This design was run with a modified .lib file in place of the original IHP SG13G2 PDK's. Gate delays, capacitances and power were changed (see the excerpt below), so these are not the results of the original IHP SG13G2. The PDK's .lef, .gds and wire RC files are unchanged.

$ cat src/rtl/core_excp_commit_pkg.sv
`default_nettype none
// ============================================================================
// Module  : core_excp_commit_pkg
// Purpose : Shared types for the exception/ERTN commit path: CSR field
//           layouts, the CSR snapshot bundle and the redirect request.
// Revision: 1.0 - initial release
// ============================================================================
package core_excp_commit_pkg;

  localparam int         ADDR_W     = 32;
  localparam logic [5:0] ECODE_TLBR = 6'h3F;

  typedef struct packed {
    logic [22:0] rsvd;
    logic [1:0]  datm;
    logic [1:0]  datf;
    logic        pg;
    logic        da;
    logic        ie;
    logic [1:0]  plv;
  } crmd_t;

  typedef struct packed {
    logic [28:0] rsvd;
    logic        pie;
    logic [1:0]  pplv;
  } prmd_t;

  typedef struct packed {
    logic        rsvd31;
    logic [8:0]  esubcode;
    logic [5:0]  ecode;
    logic [2:0]  rsvd15_13;
    logic [12:0] is;
  } estat_t;

  typedef struct packed {
    crmd_t       crmd;
    prmd_t       prmd;
    estat_t      estat;
    logic [31:0] era;
    logic [31:0] eentry;
    logic [31:0] tlbrentry;
  } csr_t;

  typedef struct packed {
    logic              valid;
    logic [ADDR_W-1:0] target;
  } redirect_req_t;

  typedef enum logic [0:0] {
    S_IDLE  = 1'b0,
    S_REDIR = 1'b1
  } excp_state_e;

endpackage
`default_nettype wire

$ cat src/rtl/core_excp_commit_if.sv
`default_nettype none
// ============================================================================
// Module  : core_excp_commit_if
// Purpose : Redirect handshake between the exception commit unit (master)
//           and the frontend PC-select (slave).
//   req   : valid + target PC, driven by the master
//   ready : frontend accepts the redirect, driven by the slave
// Revision: 1.0 - initial release
// ============================================================================
interface core_excp_commit_if;
  import core_excp_commit_pkg::*;

  redirect_req_t req;
  logic          ready;

  modport master (output req, input  ready);
  modport slave  (input  req, output ready);

endinterface
`default_nettype wire

$ cat src/rtl/core_excp_commit.sv
`default_nettype none
// ============================================================================
// Module  : core_excp_commit
// Purpose : Consumes the commit-stage exception/ERTN event, produces the
//           architectural CSR side effects and redirects the frontend.
// Ports   :
//   clk, rst_n         clock, asynchronous active-low reset
//   valid_i .. pc_i    commit-slot event description
//   csr_i              current CSR snapshot
//   csr_we_o ..        one-cycle CSR update strobe, new values, field enables
//   redir              redirect handshake (master side)
//   stall_o            commit must hold while a redirect is pending
// Revision: 1.0 - initial release
// ============================================================================
module core_excp_commit
  import core_excp_commit_pkg::*;
#(
  parameter logic [5:0] ECODE_TLBR = core_excp_commit_pkg::ECODE_TLBR,
  parameter int         ADDR_W     = core_excp_commit_pkg::ADDR_W
) (
  input  wire logic              clk,
  input  wire logic              rst_n,
  input  wire logic              valid_i,
  input  wire logic              excp_i,
  input  wire logic              ertn_inst_i,
  input  wire logic [5:0]        ecode_i,
  input  wire logic [8:0]        esubcode_i,
  input  wire logic              tlbr_i,
  input  wire logic              badv_valid_i,
  input  wire logic [ADDR_W-1:0] badv_i,
  input  wire logic [ADDR_W-1:0] pc_i,
  input  csr_t                   csr_i,
  output logic                   csr_we_o,
  output logic [31:0]            crmd_o,
  output logic [31:0]            prmd_o,
  output logic [ADDR_W-1:0]      era_o,
  output logic [ADDR_W-1:0]      badv_o,
  output logic                   era_we_o,
  output logic                   badv_we_o,
  output logic                   estat_we_o,
  output logic [5:0]             ecode_o,
  output logic [8:0]             esubcode_o,
  core_excp_commit_if.master     redir,
  output logic                   stall_o
);

  excp_state_e       r_state;
  excp_state_e       w_state_nxt;
  logic              w_event;
  crmd_t             w_crmd;
  prmd_t             w_prmd;
  logic [ADDR_W-1:0] w_target;

  crmd_t             r_crmd;
  prmd_t             r_prmd;
  logic [ADDR_W-1:0] r_era;
  logic [ADDR_W-1:0] r_badv;
  logic [ADDR_W-1:0] r_target;
  logic [5:0]        r_ecode;
  logic [8:0]        r_esubcode;
  logic              r_csr_we;
  logic              r_era_we;
  logic              r_badv_we;
  logic              r_estat_we;

  // State register; async reset drops the redirect immediately.
  always_ff @(posedge clk or negedge rst_n) begin
    if (!rst_n) r_state <= S_IDLE;
    else        r_state <= w_state_nxt;
  end

  // Events are only recognised in IDLE; anything seen during REDIR is dropped.
  always_comb begin
    w_state_nxt = r_state;
    w_event     = 1'b0;
    case (r_state)
      S_IDLE: begin
        if (valid_i && (excp_i || ertn_inst_i)) begin
          w_event     = 1'b1;
          w_state_nxt = S_REDIR;
        end
      end
      S_REDIR: begin
        if (redir.ready) w_state_nxt = S_IDLE;
      end
      default: w_state_nxt = S_IDLE;
    endcase
  end

  // Next CRMD/PRMD and redirect target. excp_i takes priority over ERTN,
  // so the ERTN branch is simply the "not an exception" case.
  always_comb begin
    w_crmd   = csr_i.crmd;
    w_prmd   = csr_i.prmd;
    w_target = csr_i.eentry;
    if (excp_i) begin
      w_prmd.pplv = csr_i.crmd.plv;
      w_prmd.pie  = csr_i.crmd.ie;
      w_crmd.plv  = 2'd0;
      w_crmd.ie   = 1'b0;
      if (tlbr_i) begin
        w_crmd.da = 1'b1;
        w_crmd.pg = 1'b0;
        w_target  = csr_i.tlbrentry;
      end
    end else begin
      w_crmd.plv = csr_i.prmd.pplv;
      w_crmd.ie  = csr_i.prmd.pie;
      // Returning from a TLB refill handler re-enables paging.
      if (csr_i.estat.ecode == ECODE_TLBR) begin
        w_crmd.da = 1'b0;
        w_crmd.pg = 1'b1;
      end
      w_target = csr_i.era;
    end
  end

  // Enables are single-cycle strobes; data registers hold the last capture.
  always_ff @(posedge clk or negedge rst_n) begin
    if (!rst_n) begin
      r_crmd     <= '0;
      r_prmd     <= '0;
      r_era      <= '0;
      r_badv     <= '0;
      r_target   <= '0;
      r_ecode    <= '0;
      r_esubcode <= '0;
      r_csr_we   <= 1'b0;
      r_era_we   <= 1'b0;
      r_badv_we  <= 1'b0;
      r_estat_we <= 1'b0;
    end else begin
      r_csr_we   <= w_event;
      r_era_we   <= w_event & excp_i;
      r_estat_we <= w_event & excp_i;
      r_badv_we  <= w_event & excp_i & badv_valid_i;
      if (w_event) begin
        r_crmd   <= w_crmd;
        r_prmd   <= w_prmd;
        r_target <= w_target;
        if (excp_i) begin
          r_era      <= pc_i;
          r_badv     <= badv_i;
          r_ecode    <= ecode_i;
          r_esubcode <= esubcode_i;
        end
      end
    end
  end

  assign csr_we_o   = r_csr_we;
  assign crmd_o     = r_crmd;
  assign prmd_o     = r_prmd;
  assign era_o      = r_era;
  assign badv_o     = r_badv;
  assign era_we_o   = r_era_we;
  assign badv_we_o  = r_badv_we;
  assign estat_we_o = r_estat_we;
  assign ecode_o    = r_ecode;
  assign esubcode_o = r_esubcode;
  assign stall_o    = (r_state == S_REDIR);
  assign redir.req  = '{valid: (r_state == S_REDIR), target: r_target};

endmodule
`default_nettype wire

$ cat src/flat_wrapper.sv
// flat-port wrapper written by rule: the top's interface ports become plain ports
module core_excp_commit_flat import core_excp_commit_pkg::*;
#(
  parameter logic [5:0] ECODE_TLBR = core_excp_commit_pkg::ECODE_TLBR,
  parameter int         ADDR_W     = core_excp_commit_pkg::ADDR_W
)
  (clk, rst_n, valid_i, excp_i, ertn_inst_i, ecode_i, esubcode_i, tlbr_i, badv_valid_i, badv_i, pc_i, csr_i, csr_we_o, crmd_o, prmd_o, era_o, badv_o, era_we_o, badv_we_o, estat_we_o, ecode_o, esubcode_o, stall_o, redir_req, redir_ready);
  core_excp_commit_if redir_i ();
  input  wire logic clk;
  input  wire logic rst_n;
  input  wire logic valid_i;
  input  wire logic excp_i;
  input  wire logic ertn_inst_i;
  input  wire logic [5:0] ecode_i;
  input  wire logic [8:0] esubcode_i;
  input  wire logic tlbr_i;
  input  wire logic badv_valid_i;
  input  wire logic [ADDR_W-1:0] badv_i;
  input  wire logic [ADDR_W-1:0] pc_i;
  input  csr_t csr_i;
  output logic csr_we_o;
  output logic [31:0] crmd_o;
  output logic [31:0] prmd_o;
  output logic [ADDR_W-1:0] era_o;
  output logic [ADDR_W-1:0] badv_o;
  output logic era_we_o;
  output logic badv_we_o;
  output logic estat_we_o;
  output logic [5:0] ecode_o;
  output logic [8:0] esubcode_o;
  output logic stall_o;
  output wire logic [$bits(redir_i.req)-1:0] redir_req;
  input wire logic [$bits(redir_i.ready)-1:0] redir_ready;
  assign redir_req = redir_i.req;
  assign redir_i.ready = redir_ready;
  core_excp_commit #(.ECODE_TLBR(ECODE_TLBR), .ADDR_W(ADDR_W)) u_core (.clk(clk), .rst_n(rst_n), .valid_i(valid_i), .excp_i(excp_i), .ertn_inst_i(ertn_inst_i), .ecode_i(ecode_i), .esubcode_i(esubcode_i), .tlbr_i(tlbr_i), .badv_valid_i(badv_valid_i), .badv_i(badv_i), .pc_i(pc_i), .csr_i(csr_i), .csr_we_o(csr_we_o), .crmd_o(crmd_o), .prmd_o(prmd_o), .era_o(era_o), .badv_o(badv_o), .era_we_o(era_we_o), .badv_we_o(badv_we_o), .estat_we_o(estat_we_o), .ecode_o(ecode_o), .esubcode_o(esubcode_o), .redir(redir_i), .stall_o(stall_o));
endmodule
$ cat config.mk
export PLATFORM = ihp-sg13g2
export DESIGN_NAME = core_excp_commit_flat
export DESIGN_NICKNAME = d
export VERILOG_FILES = /design/src/rtl/core_excp_commit_pkg.sv /design/src/rtl/core_excp_commit_if.sv /design/src/rtl/core_excp_commit.sv /design/src/flat_wrapper.sv
export SDC_FILE = /design/constraint.sdc
export NUM_CORES = 1
export LEC_CHECK = 0
export BUFFER_PORTS_ARGS = -buffer_cell sg13g2_buf_2
export CAP_MARGIN = 20
export CORE_MARGIN = 30
export CORE_UTILIZATION = 26
export CTS_CLUSTER_DIAMETER = 100
export DETAILED_ROUTE_END_ITERATION = 6
export HOLD_SLACK_MARGIN = 0.1
export LIB_FILES = /design/modified/sg13g2_stdcell_typ_1p20V_25C.lib
export PLACE_DENSITY = 0.56
export SYNTH_ARGS = -nofsm -noshare
export SYNTH_HDL_FRONTEND = slang
export SYNTH_SLANG_ARGS = --single-unit
$ cat constraint.sdc
create_clock -name clk -period 1.8 [get_ports clk]
set_input_delay 0.18 -clock clk [delete_from_list [all_inputs] [get_ports clk]]
set_output_delay 0.18 -clock clk [all_outputs]
set_load 0.02 [all_outputs]
$ cat ihp-sg13g2_excerpts/config.mk
# From ihp-sg13g2/config.mk (excerpt)
# The design's config.mk overrides what is set with ?=.
export DONT_USE_CELLS += \
sg13g2_lgcp_1 \
sg13g2_sighold \
sg13g2_slgcp_1 \
sg13g2_dfrbp_2
export MIN_ROUTING_LAYER    ?= Metal2
export MAX_ROUTING_LAYER    ?= Metal5
$ cat ihp-sg13g2_excerpts/tech.lef
# From ihp-sg13g2/lef/sg13g2_tech.lef (excerpt)
LAYER Metal2
  TYPE ROUTING ;
  DIRECTION VERTICAL ;
  PITCH 0.48 ;
  WIDTH 0.20 ;
END Metal2
LAYER Metal3
  TYPE ROUTING ;
  DIRECTION HORIZONTAL ;
  PITCH 0.42 ;
  WIDTH 0.20 ;
END Metal3
LAYER Metal4
  TYPE ROUTING ;
  DIRECTION VERTICAL ;
  PITCH 0.48 ;
  WIDTH 0.20 ;
END Metal4
LAYER Metal5
  TYPE ROUTING ;
  DIRECTION HORIZONTAL ;
  PITCH 0.42 ;
  WIDTH 0.20 ;
END Metal5
# From ihp-sg13g2/lef/sg13g2_stdcell.lef (excerpt)
SITE CoreSite
  CLASS CORE ;
  SIZE 0.48 BY 3.78 ;
END CoreSite
$ cat ihp-sg13g2_excerpts/setRC.tcl
# From ihp-sg13g2/setRC.tcl (excerpt)
# kohm/um and pF/um, for estimates until the routed wires are extracted.
set_layer_rc -layer Metal2 -resistance 2.53519E-03 -capacitance 1.69121E-04
set_layer_rc -layer Metal3 -resistance 1.54329E-03 -capacitance 1.82832E-04
set_layer_rc -layer Metal4 -resistance 6.31424E-04 -capacitance 1.66454E-04
set_layer_rc -layer Metal5 -resistance 6.84051E-04 -capacitance 8.57431E-05
set_wire_rc -signal -resistance 2.07259E-03 -capacitance 1.73072E-04
set_wire_rc -clock -resistance 2.48603E-03 -capacitance 1.44812E-04
$ cat ihp-sg13g2_excerpts/modified/cells.lib
/* Modified .lib (not the original IHP SG13G2 values) */
/* An excerpt, not the whole library; the values are the modified ones that the flow read. Cells:
   for some kinds of gate, the type with the most total area after synthesis of run 1. Some cells of
   the worst setup path after layout of run 1 are included. Some of that path's arcs have their
   delay table, with only the index points near the path's slews and loads. The other tables are
   samples, cut to their first index points. Everything else is left out. */
/* /design/modified/sg13g2_stdcell_typ_1p20V_25C.lib (modified) */
library (sg13g2_stdcell_typ_1p20V_25C) {
  delay_model : table_lookup;
  capacitive_load_unit (1,pf);
  leakage_power_unit : "1pW";
  time_unit : "1ns";
  voltage_unit : "1V";
  input_threshold_pct_fall : 50;
  input_threshold_pct_rise : 50;
  nom_voltage : 1.2;
  output_threshold_pct_fall : 50;
  output_threshold_pct_rise : 50;
  slew_lower_threshold_pct_fall : 20;
  slew_lower_threshold_pct_rise : 20;
  slew_upper_threshold_pct_fall : 80;
  slew_upper_threshold_pct_rise : 80;
  power_lut_template (POWER_7x7ds1) {
    variable_1 : input_transition_time;
    variable_2 : total_output_net_capacitance;
  }
  lu_table_template (TIMING_DELAY_7x7ds1) {
    variable_1 : input_net_transition;
    variable_2 : total_output_net_capacitance;
  }
  power_lut_template (passive_POWER_7x1ds1) {
    variable_1 : input_transition_time;
  }
  cell (sg13g2_a221oi_1) {
    area : 14.5152;
    cell_leakage_power : 220.998;
    pin (Y) {
      direction : "output";
      function : "!((A1*A2)+(B1*B2)+C1)";
      timing () {
        related_pin : "A1";
        timing_sense : negative_unate;
        timing_type : combinational;
        cell_rise (TIMING_DELAY_7x7ds1) {
          index_1 ("0.0186, 0.0966, 0.174");
          index_2 ("0.001, 0.0234");
          values ( \
            "0.109994, 0.316571", \
            "0.139191, 0.347934", \
            "0.159455, 0.371576" \
          );
        }
      }
    }
    pin (A1) {
      direction : "input";
      capacitance : 0.00252157;
      rise_capacitance : 0.00250006;
      fall_capacitance : 0.00254307;
    }
    pin (A2) {
      direction : "input";
      capacitance : 0.0025521;
      rise_capacitance : 0.00259315;
      fall_capacitance : 0.00251106;
    }
    pin (B1) {
      direction : "input";
      capacitance : 0.00248585;
      rise_capacitance : 0.00247878;
      fall_capacitance : 0.00249292;
    }
    pin (B2) {
      direction : "input";
      capacitance : 0.0025675;
      rise_capacitance : 0.00262246;
      fall_capacitance : 0.00251255;
    }
    pin (C1) {
      direction : "input";
      capacitance : 0.00242752;
      rise_capacitance : 0.00249336;
      fall_capacitance : 0.00236167;
    }
  }
  cell (sg13g2_and2_1) {
    area : 9.072;
    cell_leakage_power : 144.491;
    pin (X) {
      direction : "output";
      function : "(A*B)";
      timing () {
        related_pin : "A";
        timing_sense : positive_unate;
        timing_type : combinational;
        cell_rise (TIMING_DELAY_7x7ds1) {
          index_1 ("0.0186, 0.0966, 0.174");
          index_2 ("0.001, 0.0234");
          values ( \
            "0.0901646, 0.183712", \
            "0.133943, 0.228813", \
            "0.162671, 0.258665" \
          );
        }
      }
    }
    pin (A) {
      direction : "input";
      capacitance : 0.00249171;
      rise_capacitance : 0.00249348;
      fall_capacitance : 0.00248993;
    }
    pin (B) {
      direction : "input";
      capacitance : 0.0024854;
      rise_capacitance : 0.00253771;
      fall_capacitance : 0.00243309;
    }
  }
  cell (sg13g2_buf_1) {
    area : 7.2576;
    pin (X) {
      direction : "output";
      function : "A";
      timing () {
        related_pin : "A";
        timing_sense : positive_unate;
        timing_type : combinational;
        cell_rise (TIMING_DELAY_7x7ds1) {
          index_1 ("0.0966, 0.174");
          index_2 ("0.0234, 0.039, 0.0648");
          values ( \
            "0.188027, 0.243023, 0.333509", \
            "0.215182, 0.270072, 0.360712" \
          );
        }
      }
    }
    pin (A) {
      direction : "input";
      capacitance : 0.00269343;
      rise_capacitance : 0.00272835;
      fall_capacitance : 0.00265852;
    }
  }
  cell (sg13g2_buf_16) {
    area : 45.36;
    cell_leakage_power : 1939.55;
    pin (X) {
      direction : "output";
      function : "A";
      internal_power () {
        related_pin : "A";
        rise_power (POWER_7x7ds1) {
          index_1 ("0.0186, 0.0966");
          index_2 ("0.001, 0.3744, 0.624");
          values ( \
            "0.0996166, 0.110857, 0.111606", \
            "0.0980502, 0.105852, 0.108441" \
          );
        }
      }
    }
    pin (A) {
      direction : "input";
      capacitance : 0.0202894;
      rise_capacitance : 0.0206296;
      fall_capacitance : 0.0199492;
    }
  }
  cell (sg13g2_dfrbpq_1) {
    area : 48.9888;
    cell_leakage_power : 1005.72;
    pin (Q) {
      direction : "output";
      function : "IQ";
    }
    pin (CLK) {
      direction : "input";
      capacitance : 0.00218805;
      rise_capacitance : 0.00234579;
      fall_capacitance : 0.00200402;
      internal_power () {
        rise_power (passive_POWER_7x1ds1) {
          index_1 ("0.0186, 0.0966, 0.174");
          values ( \
            "0.0173435, 0.016737, 0.0167784" \
          );
        }
      }
    }
    pin (D) {
      direction : "input";
      capacitance : 0.0011215;
      rise_capacitance : 0.00111353;
      fall_capacitance : 0.00112948;
    }
    pin (RESET_B) {
      direction : "input";
      capacitance : 0.00401846;
      rise_capacitance : 0.00402631;
      fall_capacitance : 0.00401192;
    }
    ff (IQ,IQN) {
      clear : "RESET_B'";
      clocked_on : "CLK";
      next_state : "D";
    }
  }
  cell (sg13g2_dfrbpq_2) {
    area : 50.8032;
    pin (Q) {
      direction : "output";
      function : "IQ";
      timing () {
        related_pin : "CLK";
        timing_sense : non_unate;
        timing_type : rising_edge;
        cell_fall (TIMING_DELAY_7x7ds1) {
          index_1 ("0.0186, 0.0966");
          index_2 ("0.001, 0.0468");
          values ( \
            "0.246858, 0.33917", \
            "0.302472, 0.394678" \
          );
        }
      }
    }
    pin (CLK) {
      direction : "input";
      capacitance : 0.00219546;
      rise_capacitance : 0.00235347;
      fall_capacitance : 0.00201111;
    }
    pin (D) {
      direction : "input";
      capacitance : 0.00112439;
      rise_capacitance : 0.00111653;
      fall_capacitance : 0.00113226;
    }
    pin (RESET_B) {
      direction : "input";
      capacitance : 0.00405327;
      rise_capacitance : 0.00406145;
      fall_capacitance : 0.00404645;
    }
    ff (IQ,IQN) {
      clear : "RESET_B'";
      clocked_on : "CLK";
      next_state : "D";
    }
  }
  cell (sg13g2_dlygate4sd3_1) {
    area : 16.3296;
    pin (X) {
      direction : "output";
      function : "A";
      timing () {
        related_pin : "A";
        timing_sense : positive_unate;
        timing_type : combinational;
        cell_rise (TIMING_DELAY_7x7ds1) {
          index_1 ("0.0186, 0.0966");
          index_2 ("0.001, 0.0234, 0.039");
          values ( \
            "0.434764, 0.532923, 0.589425", \
            "0.485943, 0.58415, 0.64055" \
          );
        }
      }
    }
    pin (A) {
      direction : "input";
      capacitance : 0.00178708;
      rise_capacitance : 0.00176496;
      fall_capacitance : 0.00180922;
    }
  }
  cell (sg13g2_inv_1) {
    area : 5.4432;
    cell_leakage_power : 76.2339;
    pin (Y) {
      direction : "output";
      function : "!(A)";
      timing () {
        related_pin : "A";
        timing_sense : negative_unate;
        timing_type : combinational;
        cell_rise (TIMING_DELAY_7x7ds1) {
          index_1 ("0.0186, 0.0966");
          index_2 ("0.001, 0.0234, 0.039");
          values ( \
            "0.0259115, 0.10697, 0.161453", \
            "0.0501901, 0.160498, 0.217151" \
          );
        }
      }
    }
    pin (A) {
      direction : "input";
      capacitance : 0.0028101;
      rise_capacitance : 0.00286082;
      fall_capacitance : 0.0027594;
    }
  }
  cell (sg13g2_mux2_1) {
    area : 18.144;
    cell_leakage_power : 256.193;
    pin (X) {
      direction : "output";
      function : "(!S*A0)+(S*A1)";
      timing () {
        related_pin : "A0";
        timing_sense : positive_unate;
        timing_type : combinational;
        cell_rise (TIMING_DELAY_7x7ds1) {
          index_1 ("0.0186, 0.0966");
          index_2 ("0.001, 0.0234");
          values ( \
            "0.1112, 0.2106", \
            "0.161187, 0.261055" \
          );
        }
      }
      internal_power () {
        related_pin : "S";
        rise_power (POWER_7x7ds1) {
          index_1 ("0.0186, 0.0966, 0.174");
          index_2 ("0.001, 0.0234");
          values ( \
            "0.011346, 0.0118217", \
            "0.0112318, 0.0116834", \
            "0.0111928, 0.0115559" \
          );
        }
      }
    }
    pin (A0) {
      direction : "input";
      capacitance : 0.00311422;
      rise_capacitance : 0.00316177;
      fall_capacitance : 0.00306665;
    }
    pin (A1) {
      direction : "input";
      capacitance : 0.00323076;
      rise_capacitance : 0.00327813;
      fall_capacitance : 0.0031834;
    }
    pin (S) {
      direction : "input";
      capacitance : 0.00565635;
      rise_capacitance : 0.00570818;
      fall_capacitance : 0.00560451;
    }
  }
  cell (sg13g2_nand3_1) {
    area : 9.072;
    cell_leakage_power : 94.1596;
    pin (Y) {
      direction : "output";
      function : "!(A*B*C)";
      timing () {
        related_pin : "B";
        timing_sense : negative_unate;
        timing_type : combinational;
        cell_rise (TIMING_DELAY_7x7ds1) {
          index_1 ("0.174, 0.3294");
          index_2 ("0.001, 0.0234");
          values ( \
            "0.102425, 0.243395", \
            "0.130503, 0.321383" \
          );
        }
      }
    }
    pin (A) {
      direction : "input";
      capacitance : 0.00322534;
      rise_capacitance : 0.00326563;
      fall_capacitance : 0.00318506;
    }
    pin (B) {
      direction : "input";
      capacitance : 0.00337063;
      rise_capacitance : 0.0034887;
      fall_capacitance : 0.00325256;
    }
    pin (C) {
      direction : "input";
      capacitance : 0.00333667;
      rise_capacitance : 0.00347228;
      fall_capacitance : 0.00320106;
    }
  }
  cell (sg13g2_nor2_1) {
    area : 7.2576;
    cell_leakage_power : 116.922;
    pin (Y) {
      direction : "output";
      function : "!(A+B)";
    }
    pin (A) {
      direction : "input";
      capacitance : 0.00291905;
      rise_capacitance : 0.00289169;
      fall_capacitance : 0.00294641;
    }
    pin (B) {
      direction : "input";
      capacitance : 0.0028023;
      rise_capacitance : 0.00287306;
      fall_capacitance : 0.00273153;
    }
  }
  cell (sg13g2_nor2b_2) {
    area : 12.7008;
    pin (Y) {
      direction : "output";
      function : "!(A+!B_N)";
      timing () {
        related_pin : "A";
        timing_sense : negative_unate;
        timing_type : combinational;
        cell_rise (TIMING_DELAY_7x7ds1) {
          index_1 ("0.0186, 0.0966");
          index_2 ("0.001, 0.0468");
          values ( \
            "0.0359446, 0.195294", \
            "0.0600272, 0.236624" \
          );
        }
      }
    }
    pin (A) {
      direction : "input";
      capacitance : 0.00544478;
      rise_capacitance : 0.00559486;
      fall_capacitance : 0.00529472;
    }
    pin (B_N) {
      direction : "input";
      capacitance : 0.00257325;
      rise_capacitance : 0.00261602;
      fall_capacitance : 0.00253048;
    }
  }
  cell (sg13g2_o21ai_1) {
    area : 9.072;
    cell_leakage_power : 127.906;
    pin (Y) {
      direction : "output";
      function : "!((A1+A2)*B1)";
      timing () {
        related_pin : "A1";
        timing_sense : negative_unate;
        timing_type : combinational;
        cell_rise (TIMING_DELAY_7x7ds1) {
          index_1 ("0.0186, 0.0966, 0.174");
          index_2 ("0.001, 0.0234, 0.039");
          values ( \
            "0.112962, 0.37793, 0.559363", \
            "0.161139, 0.432694, 0.614606", \
            "0.192464, 0.479563, 0.66214" \
          );
        }
      }
    }
    pin (A1) {
      direction : "input";
      capacitance : 0.00269724;
      rise_capacitance : 0.00277134;
      fall_capacitance : 0.00262314;
    }
    pin (A2) {
      direction : "input";
      capacitance : 0.00267248;
      rise_capacitance : 0.00282203;
      fall_capacitance : 0.00252293;
    }
    pin (B1) {
      direction : "input";
      capacitance : 0.0025677;
      rise_capacitance : 0.0026397;
      fall_capacitance : 0.00249571;
    }
  }
  cell (sg13g2_or2_1) {
    area : 9.072;
    cell_leakage_power : 124.087;
    pin (X) {
      direction : "output";
      function : "(A+B)";
      timing () {
        related_pin : "A";
        timing_sense : positive_unate;
        timing_type : combinational;
        cell_rise (TIMING_DELAY_7x7ds1) {
          index_1 ("0.0186, 0.0966");
          index_2 ("0.001, 0.0234");
          values ( \
            "0.0946961, 0.205533", \
            "0.157131, 0.268847" \
          );
        }
      }
    }
    pin (A) {
      direction : "input";
      capacitance : 0.00212313;
      rise_capacitance : 0.002115;
      fall_capacitance : 0.00213124;
    }
    pin (B) {
      direction : "input";
      capacitance : 0.00197552;
      rise_capacitance : 0.00202011;
      fall_capacitance : 0.00193093;
    }
  }
}
(results with the modified .lib)
**Cells and area after synthesis of run 1, for the excerpt's cell types**

Cells by type:

| cell type | count | area of all instances (um2) |
|---|---|---|
| dfrbpq_1 | 179 | 8,769.0 |
| mux2_1 | 191 | 3,465.5 |
| buf_16 | 8 | 362.9 |
| a221oi_1 | 21 | 304.8 |
| inv_1 | 48 | 261.3 |
| nor2_1 | 20 | 145.2 |
| o21ai_1 | 10 | 90.7 |
| nand3_1 | 9 | 81.6 |
| buf_1 | 6 | 43.5 |
| and2_1 | 2 | 18.1 |
| nor2b_2 | 1 | 12.7 |
| or2_1 | 1 | 9.1 |
| other types (13) | 31 | 375.5 |
| total | 527 | 13,940.0 |

**Slew, load and delay along the final worst setup path of run 1**

Loads are pin plus wire capacitance. Wire resistance can move a delay away from a plain table lookup.

- Path kind: reg2reg
- Launch clock arrival: 0.5067 ns

Arcs:

| cell type | timing arc | edges | wire delay to the input (ns) | slew at the input (ns) | fanout | load capacitance (pF) | arc delay (ns) |
|---|---|---|---|---|---|---|---|
| dfrbpq_2 | CLK to Q | rise to fall | 0.0000 | 0.0346 | 6 | 0.0311 | 0.3186 |
| nor2b_2 | A to Y | fall to rise | 0.0003 | 0.0888 | 3 | 0.0207 | 0.1326 |
| buf_1 | A to X | rise to rise | 0.0003 | 0.1264 | 6 | 0.0268 | 0.2104 |
| nand3_1 | B to Y | rise to fall | 0.0002 | 0.1456 | 2 | 0.0124 | 0.2385 |
| nand3_1 | B to Y | fall to rise | 0.0001 | 0.1880 | 1 | 0.0029 | 0.1173 |
| dlygate4sd3_1 | A to X | rise to rise | 0.0000 | 0.0861 | 1 | 0.0017 | 0.4820 |

- Data arrival time: 2.0068 ns
- Data required time: 2.1379 ns
- Setup slack: 0.1311 ns

(results with the modified .lib)
==> run summary, run 1 <==
Cell Area, Synth - 13900 um2
Metal4 GRT Util - 0.0804%
sequential power share - 55.5%
# Taps - 0
Slew HR - 87.4%
multi-input gate area in the final layout - 4240 um2
Synth Warn # - 1
failing checks - fanout limit
Seq cells post-synth - 179
Placer Congestion - 0.625
fin crit share - 92.7%
Metal3 Resource Use GR - 12.7%
initial antenna violation count - 0
CP Launch Point - u_core.stall_o
Setup WS post-layout - 0.131 ns
Synth cell types - 25
Mapped Nets - 806
Final nets - 1571
Startpoint Class - register
Hold Vio Cnt, Final - 0
peak fanout along the critical path - 6
Clock power frac - 26.6%
Comb power frac - 17.9%
pwr dens - 819 nW/um2
clk slew on worst S/H paths - 0.04 ns
Most Used Layer, Global Route - Metal2
Net Sw Frac - 16.4%
Worst-Margin Slew - 0.315 ns
Max VDD drop - 5840 uV
max-fanout violation count - 1
Crit Path Class - reg2reg
Via Count - 7012
CP most frequent cell - nand3_1
Leakage - 2450 nW
R2R Setup Slk - 0.13 ns
Residual DRC - 0
FP Rows - 61
Mapped Cells - 527
via density per instance - 5.38
Seq. cell area - 8770 um2
I/O pin cnt - 460
die area - 85000 um2
number of global-route vias before repair - 7848
DP HPWL - 37500 um
final antenna-violating net count - 0
worst clock skew - 0.0152 ns
WL per Instance - 37.8 um
Worst Path Required - 2.14 ns
Overall Global Routing Usage - 7.45%
drt first pass iters - 4
max frequency - 599 MHz
Metal2 Usage GRT - 17.6%
synthesized area per cell - 26.5 um2
final core occ - 43.8%
first-pass GRT wire length - 68800 um
FF-to-FF Start - u_core.stall_o
Total Power - 19.1 mW
Max-Cap Viols - 0
worst reg2reg endpoint - u_core.prmd_o[2]
CP Capture Point - u_core.prmd_o[2]
total CTS buffers - 49
Setup violations, final - 0
CTS tree - built
Critical Path AT - 2.01 ns
GRT overflow - 0
clock root buffer - buf_8
P_int - 16.0 mW
Placement Setup Slack - -0.0557 ns
die height - 292 um
ANT cells - 0
DRT iter0 DRCs - 388
clk buf depth - 3
register area share after synthesis - 62.9%
Tightest Hold Check Type - in2reg
core area - 53200 um2
final WL - 49300 um
area delta synth->final - 67.2%
Sw Pwr - 3.14 mW
Slew Viols, Final - 0
Critical Path Sink Type - register
Clock Latency Late Sink - 0.52 ns
share of layout cells above drive strength 1 - 40.0%
RSZ-0062 raised after global routing - no
input/output buffers - 433
Slowest cell on crit path - dlygate4sd3_1
number of fill cells - 2985
H-tree Lvls - 5
Synth Flop Type - dfrbpq_1
Final Critical Period - 1.67 ns
outcome - complete, but fails checks
slowest stage delay, CP - 0.48 ns
Die Width - 292 um
clock sink total - 179
initial core utilization - 26.2%
R2R depth - 5
crit path cell chain - nor2b_2 > buf_1 > nand3_1 > nand3_1 > dlygate4sd3_1
pin count of the biggest net entering global routing - 17
[stage by stage]
stage	cells	setup TNS (ns)	hold slack, ns	cell area, um2
after CTS	1299	0	0.0914	23300
after global placement	1018	0	0.388	18100
final	1303	0	0.109	23300
after global routing	1303	0	0.112	23300
after detailed placement	1020	-0.377	0.386	18100
after floorplan	527	0	0.300	13900
[kinds of logic after synthesis]
group           count (synthesis)  share of synthesized area, %
mux                           191                          24.9
flops                         179                          62.9
buf+inv                        83                          6.69
simple gates                   41                          2.54
compound gates                 33                          3.01
[cells in the mapped netlist (all sizes together) (2+ instances only)]
| cell | n | area (um2) |
|---|---|---|
| mux2 | 191 | 3470 |
| nand3b | 2 | 25.4 |
| a221oi | 21 | 305 |
| buf | 34 | 653 |
| inv | 49 | 279 |
| and2 | 2 | 18.1 |
| nor2 | 21 | 156 |
| o21ai | 10 | 90.7 |
| dfrbpq | 179 | 8770 |
| nand3 | 9 | 81.6 |
| nand2b | 2 | 23.6 |
| nor2b | 2 | 21.8 |
[power groups by stage]
stage          Clock (mW)  Sequential (mW)  Combinational (mW)
2_1_floorplan           0             11.2               0.949
3_3_place_gp            0             10.7                2.98
3_5_place_dp            0             10.7                2.99
4_1_cts              5.16             10.6                3.41
5_1_grt              5.34             10.7                3.60
6_report             5.08             10.6                3.42
[how the worst min path moves through the flow]
stage,startpoint,to,slack [ns],cells after the start
floorplan,redir_ready,u_core.stall_o,0.30,1
global placement,redir_ready,u_core.stall_o,0.39,2
detailed placement,redir_ready,u_core.stall_o,0.39,2
CTS,csr_i[35],u_core.r_target[3],0.09,4
global route,csr_i[41],u_core.r_target[9],0.11,4
finish,csr_i[35],u_core.r_target[3],0.11,4
[metal layers]
layer | wire length [um] | share of wire (%)
Metal5 | 75 | 0.15
Metal4 | 1010 | 2.0
Metal3 | 22900 | 46
Metal2 | 25300 | 51
[area by class of cell]
cell class,count,area share [%]
sequential,179,37.6
inverter,49,1.20
multi-input combinational,265,18.2
clock buffer,62,6.86
timing repair buffer,748,36.1
[worst max-delay path, delay by kind of cell, from the launching register on]
| family | cells | cell delay, ns |
|---|---|---|
| flops | 1 | 0.32 |
| buf+inv | 2 | 0.69 |
| simple gates | 3 | 0.49 |
[state kept, by name, indices dropped and copies added (netlist names)]
signal	count
u_core.badv_o	32
u_core.badv_we_o	1
u_core.crmd_o	32
u_core.csr_we_o	1
u_core.ecode_o	6
u_core.era_o	32
u_core.era_we_o	1
u_core.esubcode_o	9
u_core.prmd_o	32
u_core.r_target	32
u_core.stall_o	1
[placed cells by master (no fill, tap or decap), types with 16 or more instances in the layout]
cell,n
dlygate4sd3_1,218
buf_1,77
buf_8,42
mux2_1,191
buf_2,450
buf_16,16
dfrbpq_1,178
inv_1,48
nor2_1,20
a221oi_1,21
[repair_timing]
item / in CTS / in global routing
endpoints found under the setup margin: 6 / 6
pin swaps: 0 / 3
resized for setup: 1 / 3
setup buffers: 0 / 3
hold endpoints to repair: 179 / 1
hold buffers: 217 / 2
Note: power is estimated with default switching activity, not from simulation.
==> inputs of run 2 (changes only) <==
--- a/config.mk
+++ b/config.mk
@@ -7,6 +7,7 @@
 export LEC_CHECK = 0
 export BUFFER_PORTS_ARGS = -buffer_cell sg13g2_buf_2
 export CAP_MARGIN = 20
+export CORE_ASPECT_RATIO = 1.75
 export CORE_MARGIN = 30
 export CORE_UTILIZATION = 26
 export CTS_CLUSTER_DIAMETER = 100
(results with the modified .lib)
==> run 2 against run 1 <==
  * The flow still finishes with violations (fanout limit)
  * Largest cell class unchanged
  * Maximum frequency shrank 4.0%
  * Sequential cell count is the same
  * Hold slack gained 0.045 ns
  * Power grew 9.6%
  * Routed wire length shrank 4.6%
  * Clock skew is essentially flat
  * Die area grew 1.3%
  * Count of clock-buffer cells in the layout is the same
  * Core utilization grew 0.18 points
  * Clock power grew 38%
  * Setup slack lost 0.070 ns
  * Sequential power is essentially flat
==> run summary, run 2 (synthesized netlist as in run 1, its figures left out) <==
die area - 86100 um2 (+1.3%)
Metal4 wire len - 338 um (-66%)
Overall Global Routing Usage - 7.14% (-0.32 points)
Max VDD drop - 9990 uV (+71%)
outcome - complete, but fails checks
Final Critical Period - 1.74 ns (+0.0695 ns)
drt first pass iters - 4 (unchanged)
Startpoint Class - register
peak fanout along the critical path - 6 (unchanged)
core area - 52800 um2 (-0.75%)
pwr dens - 901 nW/um2 (+10%)
Residual DRC - 0 (unchanged)
die height - 366 um (+26%)
clk buf depth - 3 (unchanged)
FP Rows - 80 (+31%)
final core occ - 44.0% (+0.18 points)
GRT overflow - 0 (unchanged)
DP HPWL - 37600 um (+0.42%)
clock sink total - 179 (unchanged)
Leakage - 2440 nW (-0.43%)
I/O pin cnt - 460 (unchanged)
Setup violations, final - 0 (unchanged)
input/output buffers - 433 (unchanged)
ANT cells - 0 (unchanged)
number of global-route vias before repair - 7585 (-3.4%)
Tightest Hold Check Type - in2reg
max-fanout violation count - 1 (unchanged)
via density per instance - 5.27 (-2.0%)
Placer Congestion - 0.623 (-0.30%)
pin count of the biggest net entering global routing - 17 (unchanged)
Crit Path Class - reg2reg
Critical Path Sink Type - register
CTS tree - built
Final nets - 1514 (-3.6%)
# Taps - 0 (unchanged)
Total Power - 20.9 mW (+9.6%)
total CTS buffers - 49 (unchanged)
Slew HR - 82.3% (-5.1 points)
initial core utilization - 26.4% (+0.20 points)
final antenna-violating net count - 0 (unchanged)
DRT iter0 DRCs - 252 (-35%)
most frequent cells in the layout - 450 x buf_2, 191 x mux2_1, 179 x dfrbpq_1
final WL - 47000 um (-4.6%)
DR WL Metal3 - 25400 um (+11%)
Setup WS post-layout - 0.0615 ns (-0.0695 ns)
Worst-Margin Slew - 0.444 ns (+0.129 ns)
Metal2 WL - 21300 um (-16%)
fin area - 23200 um2 (-0.33%)
Via Count - 6572 (-6.3%)
clock root buffer - buf_16
initial antenna violation count - 0 (unchanged)
Hold Vio Cnt, Final - 0 (unchanged)
most common cell after layout, fill and taps aside - buf_2
WL per Instance - 37.8 um (-0.21%)
clk slew on worst S/H paths - 0.03 ns (about the same)
area delta synth->final - 66.7%
Placement Setup Slack - 0.134 ns (+0.189 ns)
Worst Path Required - 2.02 ns (-0.12 ns)
Slew Viols, Final - 0 (unchanged)
max frequency - 575 MHz (-4.0%)
fin crit share - 96.6% (+3.9 points)
H-tree Lvls - 5 (unchanged)
share of layout cells above drive strength 1 - 41.9% (+1.9 points)
failing checks - fanout limit
first-pass GRT wire length - 64800 um (-5.8%)
Die Width - 235 um (-19%)
Max-Cap Viols - 0 (unchanged)
placement-stage cell area - 18200 um2 (+0.29%)
worst clock skew - 0.0150 ns (-0.000136 ns)
Clock Latency Late Sink - 0.42 ns (-0.10 ns)
Critical Path AT - 1.96 ns (-0.05 ns)
run 2: cell count changes in the layout (fill, tap and decap cells not counted), sizes merged:
| cell | before | now |
|---|---|---|
| buf | 592 | 587 |
| dlygate4sd3 | 218 | 166 |
run 2: path summary, 6_finish.rpt:
| check | from | endpoint | slack, ns | cells after the start |
|---|---|---|---|---|
| max reg2reg | u_core.stall_o | u_core.prmd_o[1] | 0.06 | 5 |
| max | u_core.stall_o | u_core.prmd_o[1] | 0.06 | 5 |
| min reg2reg | u_core.r_target[13] | u_core.r_target[13] | 0.42 | 2 |
| max in group asynchronous | rst_n | u_core.r_target[7] | 1.03 | 3 |
| min in group asynchronous | rst_n | u_core.era_o[29] | 0.28 | 2 |
| min | csr_i[163] | u_core.crmd_o[3] | 0.15 | 4 |
run 2: repair_timing:
item / 4_1_cts / 5_1_grt
hold buffers: 166 / 0
hold endpoints to repair: 164 / 0
setup buffers: 0 / 4
endpoints found under the setup margin: 0 / 2
resized for setup: 0 / 2
run 2: where the power goes:
group	internal, mW	switching (mW)	total, mW
sequential	10.3	0.338	10.6
clock	5.47	1.55	7.02
combinational	1.89	1.40	3.29
total	17.6	3.30	20.9
run 2: through the flow:
stage          TNS (ns)  cells  hold slack [ns]
2_1_floorplan         0    527            0.300
3_3_place_gp          0   1013            0.391
3_5_place_dp          0   1014            0.399
4_1_cts               0   1242            0.101
5_1_grt         -0.0616   1246            0.149
6_report              0   1246            0.154
run 2: cell type report:
class	instances	area (um2)
Timing Repair Buffer	691	7630
Sequential cell	179	8770
Fill cell	2936	29600
Clock buffer	62	2320
Inverter	49	279
Multi-Input combinational cell	265	4240
run 2: routing by layer:
layer	share of wire (%)	GRT usage [%]
Metal2	45	15.0
Metal3	54	13.6
Metal4	0.72	0
Metal5	0	0
run 2: critical path, cell delays in order, from the launching register on:
cell and delay (ns):
dfrbpq_1 0.35, nand2b_2 0.25, buf_1 0.13, o21ai_1 0.17
nand3_1 0.15, dlygate4sd3_1 0.51
==> inputs of run 3 (changes only) <==
--- a/config.mk
+++ b/config.mk
@@ -9,12 +9,12 @@
 export CAP_MARGIN = 20
 export CORE_ASPECT_RATIO = 1.75
 export CORE_MARGIN = 30
-export CORE_UTILIZATION = 26
+export CORE_UTILIZATION = 35
 export CTS_CLUSTER_DIAMETER = 100
 export DETAILED_ROUTE_END_ITERATION = 6
 export HOLD_SLACK_MARGIN = 0.1
 export LIB_FILES = /design/modified/sg13g2_stdcell_typ_1p20V_25C.lib
-export PLACE_DENSITY = 0.56
+export PLACE_DENSITY = 0.7
 export SYNTH_ARGS = -nofsm -noshare
 export SYNTH_HDL_FRONTEND = slang
 export SYNTH_SLANG_ARGS = --single-unit
(results with the modified .lib)
==> run 3 against run 2 <==
  * The flow still finishes with violations (fanout limit)
  * Die area fell by 21%
  * Sequential power is essentially flat
  * Routed wire length rose by 6.3%
  * Register-to-register slack better by 0.09 ns
  * Power shrank 8.8%
  * Hold slack worse by 0.066 ns
  * Sequential share of layout area decreased by 0.13 points
  * Critical path type unchanged
  * Critical endpoint is now u_core.prmd_o[2]
  * Highest routed layer is now Metal5
==> run summary, run 3 (synthesized netlist as in run 1, its figures left out) <==
Final nets - 1569 (+3.6%)
multi-input gate area in the final layout - 4240 um2 (-0.13%)
setup bufs post-CTS - 0 (unchanged)
Final Critical Period - 1.65 ns (-0.0907 ns)
Leakage - 1520 nW (-37%)
crit path cell chain - nand2b_1 > o21ai_1 > nand3_1 > dlygate4sd3_1
drt first pass iters - 4 (unchanged)
final WL - 50000 um (+6.3%)
FF-to-FF Start - u_core.stall_o
clock sink total - 179 (unchanged)
Hold Vio Cnt, Final - 0 (unchanged)
first-pass GRT wire length - 70500 um (+8.9%)
share of layout cells above drive strength 1 - 39.7% (-2.2 points)
input/output buffers - 433 (unchanged)
failing checks - fanout limit
final antenna-violating net count - 0 (unchanged)
CP Capture Point - u_core.prmd_o[2]
number of global-route vias before repair - 7826 (+3.2%)
CP Launch Point - u_core.stall_o
CTS tree - built
Slew HR - 87.2% (+4.9 points)
Clock Latency Late Sink - 0.51 ns (+0.09 ns)
peak fanout along the critical path - 5 (-1)
Setup violations, final - 0 (unchanged)
Worst Path Required - 2.13 ns (+0.11 ns)
Placer Congestion - 0.646 (+3.8%)
R2R Setup Slk - 0.15 ns (+0.09 ns)
most common cell after layout, fill and taps aside - buf_2
R2R depth - 4 (-1)
pwr dens - 818 nW/um2 (-9.2%)
DP HPWL - 35300 um (-6.2%)
WL per Instance - 38.4 um (+1.8%)
worst reg2reg endpoint - u_core.prmd_o[2]
initial antenna violation count - 0 (unchanged)
FP Rows - 69 (-14%)
fin crit share - 91.5% (-5.0 points)
I/O pin cnt - 460 (unchanged)
area delta synth->final - 67.3%
die area - 68300 um2 (-21%)
outcome - complete, but fails checks
max frequency - 607 MHz (+5.5%)
core area - 39200 um2 (-26%)
ANT cells - 0 (unchanged)
total CTS buffers - 49 (unchanged)
Max-Cap Viols - 0 (unchanged)
Via Count - 7247 (+10%)
worst path bufs/invs - 1 (-1)
clock root buffer - buf_8
Slowest cell on crit path - dlygate4sd3_1
DRT iter0 DRCs - 312 (+24%)
clk slew on worst S/H paths - 0.03 ns (about the same)
Critical Path AT - 1.98 ns (+0.02 ns)
GRT overflow - 0 (unchanged)
Overall Global Routing Usage - 9.51% (+2.4 points)
final hold slack - 0.0879 ns (-0.0657 ns)
most frequent cells in the layout - 448 x buf_2, 222 x dlygate4sd3_1, 191 x mux2_1
Seq. cell area - 8770 um2 (unchanged)
Tightest Hold Check Type - in2reg
Crit Path Class - reg2reg
Setup TNS Final - 0 ns (unchanged)
die height - 324 um (-12%)
cell family with most CP delay - buffers and inverters
# Taps - 0 (unchanged)
worst clock skew - 0.00564 ns (-0.00938 ns)
Slew Viols, Final - 0 (unchanged)
number of fill cells - 1776 (-40%)
Residual DRC - 0 (unchanged)
pin count of the biggest net entering global routing - 17 (unchanged)
Placement Setup Slack - 0.0311 ns (-0.102 ns)
Max VDD drop - 11400 uV (+14%)
via density per instance - 5.57 (+5.6%)
Die Width - 211 um (-10%)
Setup WS post-layout - 0.152 ns (+0.0907 ns)
initial core utilization - 35.6% (+9.2 points)
Startpoint Class - register
Critical Path Sink Type - register
slowest stage delay, CP - 0.51 ns (about the same)
clk buf depth - 3 (unchanged)
Crit path depth - 4 (-1)
RSZ-0062 raised after global routing - no
max-fanout violation count - 1 (unchanged)
Worst-Margin Slew - 0.320 ns (-0.124 ns)
H-tree Lvls - 5 (unchanged)
run 3: how the worst min path moves through the flow:
stage | startpoint | end | slack, ns | depth (start not counted)
2_1_floorplan | redir_ready | u_core.stall_o | 0.30 | 1
3_3_place_gp | redir_ready | u_core.stall_o | 0.39 | 2
3_5_place_dp | redir_ready | u_core.stall_o | 0.39 | 2
4_1_cts | csr_i[7] | u_core.r_target[7] | 0.05 | 4
5_1_grt | csr_i[16] | u_core.r_target[16] | 0.11 | 4
6_report | csr_i[16] | u_core.r_target[16] | 0.09 | 4
run 3: where the power goes:
group	switching, mW	internal (mW)	total [mW]
combinational	1.46	1.97	3.43
sequential	0.365	10.3	10.6
clock	1.30	3.72	5.02
run 3: per-layer routing:
metal / routed length, um / vias up / track usage (%)
Metal5: 55 / - / 0
Metal4: 1100 / 6 / 0.151
Metal3: 24100 / 193 / 16.1
Metal2: 24800 / 3522 / 22.3
Metal1: - / 3526 / -
run 3: tightest hold or removal path, cell delays in order:
cell and delay [ns]:
buf_2 0.07, mux2_1 0.14, nor2_1 0.06, a221oi_1 0.05
run 3: per-stage QoR:
step | cells | cell area (um2) | utilization, % | power (mW)
2_1_floorplan | 527 | 13900 | - | 12.1
3_3_place_gp | 1015 | 18100 | 46.1 | 13.6
3_5_place_dp | 1017 | 18100 | 46.2 | 13.6
4_1_cts | 1296 | 23200 | 59.3 | 19.0
5_1_grt | 1301 | 23300 | 59.5 | 19.5
6_report | 1301 | 23300 | 59.5 | 19.1
run 3: repair_timing:
item / CTS / global route
hold buffers: 217 / 6
endpoints found under the hold margin: 180 / 3
gates resized for setup: 0 / 1
endpoints found under the setup margin: 0 / 9
run 3: final cells by class:
cell class / count / area share, %
multi-input cells: 265 / 18.2
repair buffers: 746 / 36.2
inverters: 49 / 1.20
clock buffers: 62 / 6.86
flip-flops and latches: 179 / 37.6
